This design was run with modified .lib files in place of the original ASAP7 PDK's. Gate delays, capacitances and power were changed (see the excerpt below), so these are not the results of the original ASAP7. The PDK's .lef, .gds and wire RC files are unchanged.

===== src/rtl/img_mem_arbiter.sv =====
// Shares one single-port image SRAM between a pixel read requester and a write-back requester,
// with bounded back-to-back grants per side and PAD_VALUE returned for out-of-image reads.
module img_mem_arbiter #(
  parameter int                  ADDR_W    = 32,
  parameter int                  DATA_W    = 24,
  parameter int                  SIZE      = 16384,
  parameter logic [DATA_W-1:0]   PAD_VALUE = '0,
  parameter int                  MAX_BURST = 4
) (
  input  logic              clk,
  input  logic              rst,
  input  logic              rd_req,
  input  logic [ADDR_W-1:0] rd_addr,
  output logic              rd_gnt,
  output logic              rd_rvalid,
  output logic [DATA_W-1:0] rd_rdata,
  input  logic              wr_req,
  input  logic [ADDR_W-1:0] wr_addr,
  input  logic [DATA_W-1:0] wr_data,
  output logic              wr_gnt,
  output logic              mem_en,
  output logic              mem_we,
  output logic [ADDR_W-1:0] mem_addr,
  output logic [DATA_W-1:0] mem_wdata,
  input  logic [DATA_W-1:0] mem_rdata,
  output logic              err_oob
);

  localparam int                CNT_W  = $clog2(MAX_BURST + 1);
  localparam logic [ADDR_W-1:0] SIZE_A = ADDR_W'(SIZE);
  localparam logic [CNT_W-1:0]  MAX_C  = CNT_W'(MAX_BURST);
  localparam logic [CNT_W-1:0]  ONE_C  = CNT_W'(1);

  typedef enum logic {OWN_RD = 1'b0, OWN_WR = 1'b1} owner_e;

  owner_e            owner_q, owner_d;
  logic [CNT_W-1:0]  cnt_q, cnt_d;
  logic              rd_pend_q, rd_pend_d;
  logic              rd_pad_q, rd_pad_d;
  logic [DATA_W-1:0] rdata_q, rdata_d;
  logic              err_q, err_d;

  logic              rd_oob, wr_oob, burst_ok;
  logic              gnt_rd, gnt_wr;
  owner_e            gnt_side;
  logic [DATA_W-1:0] rdata_sel;

  always_comb begin
    owner_d   = owner_q;
    cnt_d     = cnt_q;
    rd_pend_d = 1'b0;
    rd_pad_d  = 1'b0;
    err_d     = err_q;
    gnt_rd    = 1'b0;
    gnt_wr    = 1'b0;
    gnt_side  = OWN_RD;
    mem_en    = 1'b0;
    mem_we    = 1'b0;
    mem_addr  = '0;
    mem_wdata = '0;

    rd_oob   = (rd_addr >= SIZE_A);
    wr_oob   = (wr_addr >= SIZE_A);
    burst_ok = (cnt_q < MAX_C);

    // Under contention the current owner keeps the port until its burst budget runs out.
    if (!rst) begin
      if (rd_req && wr_req) begin
        gnt_rd = (owner_q == OWN_RD) ? burst_ok : !burst_ok;
        gnt_wr = !gnt_rd;
      end else begin
        gnt_rd = rd_req;
        gnt_wr = wr_req;
      end
    end

    if (gnt_rd || gnt_wr) begin
      gnt_side = gnt_wr ? OWN_WR : OWN_RD;
      if (gnt_side == owner_q) begin
        cnt_d = burst_ok ? cnt_q + ONE_C : cnt_q;
      end else begin
        owner_d = gnt_side;
        cnt_d   = ONE_C;
      end
    end else begin
      cnt_d = '0;
    end

    if (gnt_rd) begin
      rd_pend_d = 1'b1;
      rd_pad_d  = rd_oob;
      if (!rd_oob) begin
        mem_en   = 1'b1;
        mem_addr = rd_addr;
      end
    end

    if (gnt_wr) begin
      if (wr_oob) begin
        err_d = 1'b1;
      end else begin
        mem_en    = 1'b1;
        mem_we    = 1'b1;
        mem_addr  = wr_addr;
        mem_wdata = wr_data;
      end
    end

    // SRAM data arrives in the cycle after the access, so it is forwarded straight through
    // and captured for the hold value.
    rdata_sel = rd_pend_q ? (rd_pad_q ? PAD_VALUE : mem_rdata) : rdata_q;
    rdata_d   = rdata_sel;
  end

  assign rd_gnt    = gnt_rd;
  assign wr_gnt    = gnt_wr;
  assign rd_rvalid = rd_pend_q & ~rst;
  assign rd_rdata  = rst ? '0 : rdata_sel;
  assign err_oob   = err_q & ~rst;

  always_ff @(posedge clk) begin
    if (rst) begin
      owner_q   <= OWN_RD;
      cnt_q     <= '0;
      rd_pend_q <= 1'b0;
      rd_pad_q  <= 1'b0;
      rdata_q   <= '0;
      err_q     <= 1'b0;
    end else begin
      owner_q   <= owner_d;
      cnt_q     <= cnt_d;
      rd_pend_q <= rd_pend_d;
      rd_pad_q  <= rd_pad_d;
      rdata_q   <= rdata_d;
      err_q     <= err_d;
    end
  end

endmodule


===== config.mk =====
export PLATFORM = asap7
export DESIGN_NAME = img_mem_arbiter
export DESIGN_NICKNAME = d
export VERILOG_FILES = /design/src/rtl/img_mem_arbiter.sv
export SDC_FILE = /design/constraint.sdc
export NUM_CORES = 1
export LEC_CHECK = 0
export BUFFER_PORTS_ARGS = -buffer_cell BUFx2_ASAP7_75t_R
export CAP_MARGIN = 20
export CORE_UTILIZATION = 34
export CORNER = TC
export DETAILED_ROUTE_END_ITERATION = 6
export HOLD_SLACK_MARGIN = 10.0
export PLACE_DENSITY = 0.74
export SYNTH_ARGS = -nofsm -noshare
export SYNTH_HDL_FRONTEND = slang
export SYNTH_SLANG_ARGS = --single-unit
export TC_NLDM_LIB_FILES = /design/modified/asap7sc7p5t_AO_RVT_TT_nldm_211120.lib /design/modified/asap7sc7p5t_INVBUF_RVT_TT_nldm_220122.lib /design/modified/asap7sc7p5t_OA_RVT_TT_nldm_211120.lib /design/modified/asap7sc7p5t_SIMPLE_RVT_TT_nldm_211120.lib /design/modified/asap7sc7p5t_SEQ_RVT_TT_nldm_220123.lib

===== constraint.sdc =====
# times in ps, capacitances in fF
create_clock -name clk -period 277 [get_ports clk]
set_input_delay 55.4 -clock clk [delete_from_list [all_inputs] [get_ports clk]]
set_output_delay 55.4 -clock clk [all_outputs]
set_load 10 [all_outputs]

===== asap7_excerpts/config.mk =====
# Some lines of asap7/config.mk
# A value set with ?= is a default, which the design's own settings replace.
export DONT_USE_CELLS          = *x1p*_ASAP7* *xp*_ASAP7*
export DONT_USE_CELLS          += SDF* ICG*
export IO_PLACER_H             ?= M4
export IO_PLACER_V             ?= M5
export PLACE_DENSITY ?= 0.60
export MIN_ROUTING_LAYER       ?= M2
export MIN_CLK_ROUTING_LAYER   ?= M4
export MAX_ROUTING_LAYER       ?= M7

===== asap7_excerpts/tech.lef =====
# Some lines of asap7/lef/asap7_tech_1x_201209.lef
LAYER M1
  TYPE ROUTING ;
  DIRECTION VERTICAL ;
  PITCH 0.036 ;
  WIDTH 0.018 ;
END M1
LAYER M2
  TYPE ROUTING ;
  DIRECTION HORIZONTAL ;
  WIDTH 0.018 ;
  PITCH 0.045 0.036 ;
END M2
LAYER M3
  TYPE ROUTING ;
  DIRECTION VERTICAL ;
  PITCH 0.036 ;
  WIDTH 0.018 ;
END M3
LAYER M4
  TYPE ROUTING ;
  DIRECTION HORIZONTAL ;
  PITCH 0.048 ;
  WIDTH 0.024 ;
END M4
LAYER M5
  TYPE ROUTING ;
  DIRECTION VERTICAL ;
  PITCH 0.048 ;
  WIDTH 0.024 ;
END M5
LAYER M6
  TYPE ROUTING ;
  DIRECTION HORIZONTAL ;
  PITCH 0.064 ;
  WIDTH 0.032 ;
END M6
LAYER M7
  TYPE ROUTING ;
  DIRECTION VERTICAL ;
  PITCH 0.064 ;
  WIDTH 0.032 ;
  TYPE ROUTING ;
  DIRECTION VERTICAL ;
END M7
# Some lines of asap7/lef/asap7sc7p5t_28_R_1x_220121a.lef
SITE asap7sc7p5t
  CLASS CORE ;
  SIZE 0.054 BY 0.270 ;
END asap7sc7p5t

===== asap7_excerpts/setRC.tcl =====
# Some lines of asap7/setRC.tcl
# kohm/um and fF/um, for estimates until the routed wires are extracted.
set_layer_rc -layer M2 -resistance 4.62311E-02 -capacitance 1.84542E-01
set_layer_rc -layer M3 -resistance 3.63251E-02 -capacitance 1.53955E-01
set_layer_rc -layer M4 -resistance 2.03083E-02 -capacitance 1.89434E-01
set_layer_rc -layer M5 -resistance 1.93005E-02 -capacitance 1.71593E-01
set_layer_rc -layer M6 -resistance 1.18619E-02 -capacitance 1.76146E-01
set_layer_rc -layer M7 -resistance 1.25311E-02 -capacitance 1.47030E-01
set_wire_rc -signal -resistance 3.23151E-02 -capacitance 1.73323E-01
set_wire_rc -clock -resistance 5.13971E-02 -capacitance 1.44549E-01

===== asap7_excerpts/modified/cells.lib =====
/* Modified .lib (not the original ASAP7 values) */
/* Excerpt of the modified library that the flow read. It holds, for a selection of cell families,
   the type with the most instances after synthesis. Some cells of the worst setup path after layout
   are included. Some of that path's arcs have their delay table, with only the index points near
   the path's slews and loads. Where several tables fit an arc's edges, the slowest sets its delay;
   tables that set no delay on this path are left out. The other tables are samples, cut to their
   first index points. Units and nominal conditions, the same in each file, are given once. Other
   cells, attributes and tables are omitted. */
/* /design/modified/asap7sc7p5t_AO_RVT_TT_nldm_211120.lib (modified) */
library (asap7sc7p5t_AO_RVT_TT_nldm_211120) {
  delay_model : table_lookup;
  capacitive_load_unit (1,ff);
  leakage_power_unit : "1pW";
  time_unit : "1ps";
  voltage_unit : "1V";
  nom_voltage : 0.7;
  lu_table_template (delay_template_7x7_x1) {
    variable_1 : input_net_transition;
    variable_2 : total_output_net_capacitance;
  }
  power_lut_template (power_template_7x7_x1) {
    variable_1 : input_transition_time;
    variable_2 : total_output_net_capacitance;
  }
  cell (AO32x1_ASAP7_75t_R) {
    area : 0.11664;
    leakage_power () {
      value : 66.6109;
    }
    pin (Y) {
      direction : output;
      function : "(A1 * A2 * A3) + (B1 * B2)";
      internal_power () {
        related_pin : "B2";
        when : "(!A1 * !A2 * !A3 * B1)";
        rise_power (power_template_7x7_x1) {
          index_1 ("5, 10, 20");
          index_2 ("0.72, 1.44");
          values ( \
            "0.109924, 0.113911", \
            "0.107224, 0.111164", \
            "0.103079, 0.106023" \
          );
        }
      }
    }
    pin (A1) {
      direction : input;
      capacitance : 0.522495;
    }
    pin (A2) {
      direction : input;
      capacitance : 0.433547;
    }
    pin (A3) {
      direction : input;
      capacitance : 0.48394;
    }
    pin (B1) {
      direction : input;
      capacitance : 0.460773;
    }
    pin (B2) {
      direction : input;
      capacitance : 0.417178;
    }
  }
  cell (AO33x2_ASAP7_75t_R) {
    area : 0.1458;
    pin (Y) {
      direction : output;
      function : "(A1 * A2 * A3) + (B1 * B2 * B3)";
      timing () {
        related_pin : "B1";
        timing_sense : positive_unate;
        timing_type : combinational;
        when : "(A1 * A2 * !A3 * B2 * B3)";
        cell_rise (delay_template_7x7_x1) {
          index_1 ("10, 20");
          index_2 ("1.44, 2.88, 5.76");
          values ( \
            "32.1006, 36.9768, 44.8977", \
            "35.3082, 40.1653, 48.0852" \
          );
        }
      }
    }
    pin (A1) {
      direction : input;
      capacitance : 0.512394;
    }
    pin (A2) {
      direction : input;
      capacitance : 0.446125;
    }
    pin (A3) {
      direction : input;
      capacitance : 0.480652;
    }
    pin (B1) {
      direction : input;
      capacitance : 0.546464;
    }
    pin (B2) {
      direction : input;
      capacitance : 0.486604;
    }
    pin (B3) {
      direction : input;
      capacitance : 0.508595;
    }
  }
}
/* /design/modified/asap7sc7p5t_INVBUF_RVT_TT_nldm_220122.lib (modified) */
library (asap7sc7p5t_INVBUF_RVT_TT_nldm_211120) {
  lu_table_template (delay_template_7x7_x1) {
    variable_1 : input_net_transition;
    variable_2 : total_output_net_capacitance;
  }
  cell (BUFx2_ASAP7_75t_R) {
    area : 0.0729;
    leakage_power () {
      value : 151.433;
    }
    pin (Y) {
      direction : output;
      function : "A";
    }
    pin (A) {
      direction : input;
      capacitance : 0.507565;
    }
  }
  cell (BUFx6f_ASAP7_75t_R) {
    area : 0.1458;
    pin (Y) {
      direction : output;
      function : "A";
      timing () {
        related_pin : "A";
        timing_sense : positive_unate;
        timing_type : combinational;
        cell_fall (delay_template_7x7_x1) {
          index_1 ("5, 10, 20");
          index_2 ("2.88, 5.76");
          values ( \
            "10.4648, 11.9488", \
            "11.6726, 13.1579", \
            "14.0319, 15.4961" \
          );
        }
      }
    }
    pin (A) {
      direction : input;
      capacitance : 1.14273;
    }
  }
  cell (INVx1_ASAP7_75t_R) {
    area : 0.04374;
    leakage_power () {
      value : 28.6489;
    }
    pin (Y) {
      direction : output;
      function : "!A";
      timing () {
        related_pin : "A";
        timing_sense : negative_unate;
        timing_type : combinational;
        cell_rise (delay_template_7x7_x1) {
          index_1 ("5, 10, 20");
          index_2 ("0.72, 1.44, 2.88");
          values ( \
            "4.62779, 6.59364, 10.4356", \
            "5.82857, 7.78265, 11.5996", \
            "7.76744, 10.23, 14.1803" \
          );
        }
      }
    }
    pin (A) {
      direction : input;
      capacitance : 0.582732;
    }
  }
}
/* /design/modified/asap7sc7p5t_OA_RVT_TT_nldm_211120.lib (modified) */
library (asap7sc7p5t_OA_RVT_TT_nldm_211120) {
  lu_table_template (delay_template_7x7_x1) {
    variable_1 : input_net_transition;
    variable_2 : total_output_net_capacitance;
  }
  cell (OA211x2_ASAP7_75t_R) {
    area : 0.11664;
    leakage_power () {
      value : 88.7298;
    }
    pin (Y) {
      direction : output;
      function : "(A1 * B * C) + (A2 * B * C)";
      timing () {
        related_pin : "A1";
        timing_sense : positive_unate;
        timing_type : combinational;
        cell_rise (delay_template_7x7_x1) {
          index_1 ("5, 10, 20");
          index_2 ("1.44, 2.88");
          values ( \
            "23.1838, 26.8734", \
            "24.4255, 28.1197", \
            "27.1531, 30.834" \
          );
        }
      }
    }
    pin (A1) {
      direction : input;
      capacitance : 0.37095;
    }
    pin (A2) {
      direction : input;
      capacitance : 0.39285;
    }
    pin (B) {
      direction : input;
      capacitance : 0.299297;
    }
    pin (C) {
      direction : input;
      capacitance : 0.307385;
    }
  }
}
/* /design/modified/asap7sc7p5t_SIMPLE_RVT_TT_nldm_211120.lib (modified) */
library (asap7sc7p5t_SIMPLE_RVT_TT_nldm_211120) {
  lu_table_template (delay_template_7x7_x1) {
    variable_1 : input_net_transition;
    variable_2 : total_output_net_capacitance;
  }
  power_lut_template (power_template_7x7_x1) {
    variable_1 : input_transition_time;
    variable_2 : total_output_net_capacitance;
  }
  cell (AND2x2_ASAP7_75t_R) {
    area : 0.08748;
    leakage_power () {
      value : 127.318;
    }
    pin (Y) {
      direction : output;
      function : "(A * B)";
      timing () {
        related_pin : "A";
        timing_sense : positive_unate;
        timing_type : combinational;
        cell_rise (delay_template_7x7_x1) {
          index_1 ("5, 10, 20");
          index_2 ("1.44, 2.88");
          values ( \
            "15.1086, 17.8946", \
            "16.0504, 18.828", \
            "17.8454, 20.6182" \
          );
        }
      }
      internal_power () {
        related_pin : "B";
        rise_power (power_template_7x7_x1) {
          index_1 ("5, 10, 20");
          index_2 ("1.44, 2.88, 5.76");
          values ( \
            "0.154085, 0.161061, 0.168204", \
            "0.151109, 0.158008, 0.165315", \
            "0.145748, 0.149752, 0.156124" \
          );
        }
      }
    }
    pin (A) {
      direction : input;
      capacitance : 0.401161;
    }
    pin (B) {
      direction : input;
      capacitance : 0.436847;
    }
  }
  cell (NAND2x1_ASAP7_75t_R) {
    area : 0.08748;
    leakage_power () {
      value : 52.0042;
    }
    pin (Y) {
      direction : output;
      function : "(!A) + (!B)";
      timing () {
        related_pin : "A";
        timing_sense : negative_unate;
        timing_type : combinational;
        cell_rise (delay_template_7x7_x1) {
          index_1 ("5, 10");
          index_2 ("0.72, 1.44");
          values ( \
            "8.09414, 10.4062", \
            "9.43215, 11.8201" \
          );
        }
      }
    }
    pin (A) {
      direction : input;
      capacitance : 0.752539;
    }
    pin (B) {
      direction : input;
      capacitance : 0.752652;
    }
  }
  cell (NOR2x1_ASAP7_75t_R) {
    area : 0.08748;
    leakage_power () {
      value : 73.0359;
    }
    pin (Y) {
      direction : output;
      function : "(!A * !B)";
    }
    pin (A) {
      direction : input;
      capacitance : 0.931265;
    }
    pin (B) {
      direction : input;
      capacitance : 0.945977;
    }
  }
  cell (NOR3x2_ASAP7_75t_R) {
    area : 0.2916;
    pin (Y) {
      direction : output;
      function : "(!A * !B * !C)";
      timing () {
        related_pin : "A";
        timing_sense : negative_unate;
        timing_type : combinational;
        cell_rise (delay_template_7x7_x1) {
          index_1 ("10, 20, 40");
          index_2 ("1.44, 2.88, 5.76");
          values ( \
            "11.7012, 14.9728, 21.4808", \
            "14.4676, 18.2271, 24.6301", \
            "17.8419, 22.7189, 30.7899" \
          );
        }
      }
    }
    pin (A) {
      direction : input;
      capacitance : 2.47645;
    }
    pin (B) {
      direction : input;
      capacitance : 2.42185;
    }
    pin (C) {
      direction : input;
      capacitance : 2.23412;
    }
  }
  cell (OR4x1_ASAP7_75t_R) {
    area : 0.10206;
    leakage_power () {
      value : 60.4023;
    }
    pin (Y) {
      direction : output;
      function : "(A) + (B) + (C) + (D)";
    }
    pin (A) {
      direction : input;
      capacitance : 0.435208;
    }
    pin (B) {
      direction : input;
      capacitance : 0.402854;
    }
    pin (C) {
      direction : input;
      capacitance : 0.399877;
    }
    pin (D) {
      direction : input;
      capacitance : 0.414079;
    }
  }
  cell (OR5x1_ASAP7_75t_R) {
    area : 0.11664;
    pin (Y) {
      direction : output;
      function : "(A) + (B) + (C) + (D) + (E)";
      timing () {
        related_pin : "A";
        timing_sense : positive_unate;
        timing_type : combinational;
        cell_fall (delay_template_7x7_x1) {
          index_1 ("5, 10, 20");
          index_2 ("2.88, 5.76");
          values ( \
            "50.086, 62.3024", \
            "50.8836, 63.1114", \
            "53.0133, 65.2393" \
          );
        }
      }
    }
    pin (A) {
      direction : input;
      capacitance : 0.377163;
    }
    pin (B) {
      direction : input;
      capacitance : 0.342857;
    }
    pin (C) {
      direction : input;
      capacitance : 0.341644;
    }
    pin (D) {
      direction : input;
      capacitance : 0.342104;
    }
    pin (E) {
      direction : input;
      capacitance : 0.369339;
    }
  }
  cell (TIELOx1_ASAP7_75t_R) {
    area : 0.04374;
    leakage_power () {
      value : 1.22514;
    }
    pin (L) {
      direction : output;
      function : "0";
    }
  }
  cell (XNOR2x2_ASAP7_75t_R) {
    area : 0.16038;
    leakage_power () {
      value : 141.922;
    }
    pin (Y) {
      direction : output;
      function : "(A * B) + (!A * !B)";
      timing () {
        related_pin : "A";
        timing_sense : positive_unate;
        timing_type : combinational;
        when : "B";
        cell_rise (delay_template_7x7_x1) {
          index_1 ("5, 10, 20");
          index_2 ("1.44, 2.88");
          values ( \
            "17.4284, 20.3697", \
            "18.3473, 21.2882", \
            "20.1366, 23.0677" \
          );
        }
      }
    }
    pin (A) {
      direction : input;
      capacitance : 0.855936;
    }
    pin (B) {
      direction : input;
      capacitance : 0.827506;
    }
  }
}
/* /design/modified/asap7sc7p5t_SEQ_RVT_TT_nldm_220123.lib (modified) */
library (asap7sc7p5t_SEQ_RVT_TT_nldm_220123) {
  lu_table_template (delay_template_7x7) {
    variable_1 : input_net_transition;
    variable_2 : total_output_net_capacitance;
  }
  power_lut_template (passive_power_template_7x1) {
    variable_1 : input_transition_time;
  }
  cell (DFFHQNx1_ASAP7_75t_R) {
    area : 0.2916;
    leakage_power () {
      value : 179.195;
    }
    pin (QN) {
      direction : output;
      function : "IQN";
      timing () {
        related_pin : "CLK";
        timing_sense : non_unate;
        timing_type : rising_edge;
        cell_rise (delay_template_7x7) {
          index_1 ("5, 10");
          index_2 ("0.72, 1.44");
          values ( \
            "41.7282, 46.0651", \
            "43.2641, 47.6058" \
          );
        }
      }
    }
    pin (CLK) {
      direction : input;
      capacitance : 0.356052;
      internal_power () {
        when : "(!D * !QN)";
        fall_power (passive_power_template_7x1) {
          index_1 ("5, 10");
          values ( \
            "0.648436, 0.644558" \
          );
        }
      }
    }
    pin (D) {
      direction : input;
      capacitance : 0.419117;
    }
    ff (IQN,IQNN) {
      clocked_on : "CLK";
      next_state : "!D";
    }
  }
}

(results with the modified .lib)
Cells and area after synthesis, for the excerpt's cell types --
Instances and area:
- BUFx2 | count 34, area of all instances 2.479 sq um
- DFFHQNx1 | count 31, area of all instances 9.040 sq um
- AND2x2 | count 31, area of all instances 2.712 sq um
- INVx1 | count 29, area of all instances 1.268 sq um
- AO32x1 | count 24, area of all instances 2.799 sq um
- AO33x2 | count 14, area of all instances 2.041 sq um
- OR4x1 | count 6, area of all instances 0.612 sq um
- NOR2x1 | count 5, area of all instances 0.437 sq um
- OA211x2 | count 2, area of all instances 0.233 sq um
- NAND2x1 | count 2, area of all instances 0.175 sq um
- NOR3x2 | count 1, area of all instances 0.292 sq um
- XNOR2x2 | count 1, area of all instances 0.160 sq um
- BUFx6f | count 1, area of all instances 0.146 sq um
- OR5x1 | count 1, area of all instances 0.117 sq um
- TIELOx1 | count 1, area of all instances 0.044 sq um
- other types (13) | count 19, area of all instances 2.231 sq um
- all cells | count 202, area of all instances 24.786 sq um

Worst setup path after layout, arc by arc --
Extracted parasitics: loads include the wires, and delays are computed at the effective capacitance, not at the whole load.
Launch: kind input to output, arrival at the input port 55.4 ps
Arcs:
- BUFx6f | arc A to Y, transitions fall to fall, input wire delay 0.1 ps, slew at the input 0.2 ps, output load 0.47 fF, cell delay 8.1 ps
- OR4x1 | arc D to Y, transitions fall to fall, input wire delay 0.0 ps, slew at the input 3.4 ps, output load 0.84 fF, cell delay 38.1 ps
- OR5x1 | arc A to Y, transitions fall to fall, input wire delay 0.1 ps, slew at the input 15.1 ps, output load 3.01 fF, cell delay 52.4 ps
- NOR3x2 | arc A to Y, transitions fall to rise, input wire delay 0.2 ps, slew at the input 34.1 ps, output load 2.57 fF, cell delay 20.4 ps
- BUFx6f | arc A to Y, transitions rise to rise, input wire delay 0.2 ps, slew at the input 27.0 ps, output load 5.87 fF, cell delay 15.1 ps
- AO33x2 | arc B1 to Y, transitions rise to rise, input wire delay 2.0 ps, slew at the input 11.2 ps, output load 1.29 fF, cell delay 31.9 ps
- BUFx6f | arc A to Y, transitions rise to rise, input wire delay 0.1 ps, slew at the input 16.4 ps, output load 10.40 fF, cell delay 15.4 ps
At the end point: arrival 240.9 ps, data required time 221.6 ps, setup slack -19.3 ps

(results with the modified .lib)
==> results.tsv <==
metric	value	unit
Sw Ratio	29.63	%
critical path capture point type	primary output	
routed vias	2759	
die area	111.0	sq um
hold buffers post-CTS	0	
grt ovf	0	
Sink Count	31	
fin crit period	296.3	ps
Mapped Avg Cell Area	0.1227	sq um
vias in the first global route	2799	
H-Tree Level Count	2	
worst skew pair latency	31	ps
Syn. warnings	1	
Placed Instances	441	
RD Place Congestion	0.6037	
Post-synth ARST share	0	%
area delta synth->final	71.18	%
post-synth top area share	36.47	%
Max Fanout on Critical Path	8	
Req. time, crit path	222	ps
count of input and output buffers	183	
DP Wirelength	733.7	microns
Die X	10.54	microns
largest net degree at the start of global routing	26	
routed vias/inst	6.104	
clk slew on worst S/H paths	16	ps
Num CTS Buffers	5	
final hold slack	41.20	ps
Main synth FF type	DFFHQNx1	
# setup viols final	39	
final net count	505	
Mapped Cells	202	
Netlist cell types	28	
synthesized area	24.79	sq um
Slowest Stage Delay on Critical Path	52	ps
RSZ-0062 raised after global routing	yes	
Seq/Total Area, Yosys	36.47	%
Finished Core Util	59.79	%
CP max-delay cell	OR5x1	
top area cells in the synthesized netlist	DFFHQNx1, AO32x1, AND2x2	
clock group share of total power	21.6	%
Setup Crit Path Kind	input pin to primary output	
Peak supply drop	2.043	mV
setup_tns	-335.3	ps
max_slew headroom	87.94	%
clock tree buffer depth	2	
Pre-Repair DR Iteration Count	4	
Max Fclk	3375	MHz
Starting Density	34.93	%
drt drc	0	
Wirelength per Cell	1.936	microns
Cell Chain, Critical Path	BUFx6f, OR4x1, OR5x1, NOR3x2, BUFx6f, AO33x2, BUFx6f	
CP bufs+invs	3	
Place WS	-23.11	ps
power share of the sequential group	48.2	%
FF-to-FF setup slack	105	ps
status	complete, but fails checks	
die height	10.54	microns
fin. max-slew vios	0	
worst hold path type	input pin to register	
root buffer cell	BUFx2	
FP Rows	31	
final hold vios	0	
share of layout cells above drive strength 1	72.05	%
Switching Power	99.71	uW
#FFs+latches synth	31	
CTS tree	done	
Worst-Margin Slew	38.59	ps
Logic pwr share	30.3	%
CP top delay family	simple AND/OR/NAND/NOR gates	
fin cells	452	
startpoint types	input pin	
Post-DRT Antenna Nets	0	
leakage power	0.04370	uW
Max Cap Viol	0	
fin crit share	107.0	%
crit path DAT	241	ps
Internal	236.8	uW
worst setup margin	-19.27	ps
power density over the cells	7933	nW/um^2
Total Wirelength	875	microns
Tot GR Track Use	9.405	%
IO Pins	202	
violated checks	negative setup slack	
skew final	2.145	ps
first-pass GRT wire length	1346	microns
largest area contributor in the netlist	DFFHQNx1	
Iter 0 DRT Violations	73	
Placeable Area	70.96	sq um
Worst path most repeated cell	BUFx6f	
Inserted Diodes	0	
-- layout make-up --
cell class / instances / area (sq um)
multi-input cells: 106 / 12.35
well taps: 62 / 1.808
repair buffers: 198 / 16.50
flip-flops and latches: 31 / 9.040
inverters: 29 / 1.268
clock buffers: 6 / 0.5395
tie cells: 18 / 0.7873
fillers: 378 / 28.53
clock inverters: 2 / 0.1312
-- cell families after synthesis --
group / Yosys count / synth area share, %
other: 1 / 0.1765
DFF: 31 / 36.47
buffers and inverters: 64 / 15.71
and+or+nand+nor: 52 / 20.06
xor gates and xnor gates: 2 / 1.294
AOI/OAI and AO/OA: 52 / 26.29
-- metal layers --
metal | vias up | share of wire (%) | global-route usage, % | routed length, microns
M7 | - | 0 | 0 | 0
M4 | 98 | 20 | 8.580 | 179
M1 | 1066 | - | - | -
M2 | 1306 | 30 | 16.29 | 260
M6 | 0 | 0 | 0 | 0
M3 | 289 | 40 | 16.37 | 353
M5 | 0 | 9.1 | 5.699 | 80
-- path summary, 6_finish.rpt --
check / from / to / cells after the start
worst max-delay path: rd_addr[22] / mem_addr[11] / 7
worst min-delay path: rst / rd_pend_q$_SDFF_PP0_ / 2
worst min register to register: cnt_q[0]$_SDFFE_PP0P_ / cnt_q[2]$_SDFFE_PP0N_ / 2
worst max register to register: owner_q$_SDFFE_PP0P_ / cnt_q[0]$_SDFFE_PP0P_ / 6
-- timing repair --
item / in CTS / in global routing
pin swaps: 17 / 8
gates resized for setup: 75 / 4
cloned: 1 / 0
hold endpoints to repair: 0 / 0
setup endpoints to repair: 39 / 41
setup buffers: 1 / 1
-- sequential cells by signal, summed over array words and instances (netlist names) --
register	cells
rdata_q	24
rd_pend_q	1
cnt_q	3
err_q	1
owner_q	1
rd_pad_q	1
-- synth_stat cells (all sizes together), types with 2 or more instances --
cell type / n
NAND2: 2
INV: 29
AND2: 31
BUF: 35
DFFHQN: 31
AO21: 4
OR3: 2
AO32: 24
OA211: 2
AO33: 14
OAI21: 2
AOI211: 2
OR4: 7
NOR3: 2
NOR2: 5
-- power by group through the flow --
| stage | clock, uW | sequential [uW] | combinational [uW] |
|---|---|---|---|
| after global placement | 0 | 167 | 99.0 |
| after global routing | 78.9 | 162 | 105 |
| after CTS | 73.7 | 162 | 101 |
| final | 72.5 | 162 | 102 |
| after floorplan | 0 | 167 | 66.3 |
| after detailed placement | 0 | 167 | 99.8 |
-- cells in the final DEF, fill, tap and decap left out, types with 2 or more instances in the layout --
master / Yosys / routed
AO32x1: 24 / 4
BUFx2: 34 / 145
OA211x2: 2 / 2
AO21x1: 4 / 3
OR3x1: 2 / 2
AO33x2: 14 / 14
AND2x4: 0 / 3
AND2x2: 31 / 28
AOI211x1: 2 / 2
NAND2x1: 2 / 2
OAI21x1: 2 / 2
AO32x2: 0 / 20
BUFx3: 0 / 37
BUFx6f: 1 / 21
INVx1: 29 / 29
DFFHQNx1: 31 / 31
TIELOx1: 1 / 18
OR4x1: 6 / 6
NOR2x1: 5 / 4
-- worst register-to-register path, delay by kind of cell (launching register included) --
kind	cells	stage delay (ps)
AO/OA/AOI/OAI	3	71
flip-flops	1	49
buffers and inverters	2	26
AND/OR/NAND/NOR	1	15
-- per-stage QoR --
| stage | instance area, sq um | total power (uW) |
|---|---|---|
| 2_1_floorplan | 26.03 | 233.4 |
| 3_3_place_gp | 39.70 | 265.8 |
| 3_5_place_dp | 39.70 | 266.7 |
| 4_1_cts | 42.19 | 336.6 |
| 5_1_grt | 42.43 | 346.2 |
| 6_report | 42.43 | 336.6 |
Power figures use the tool's default switching activity.
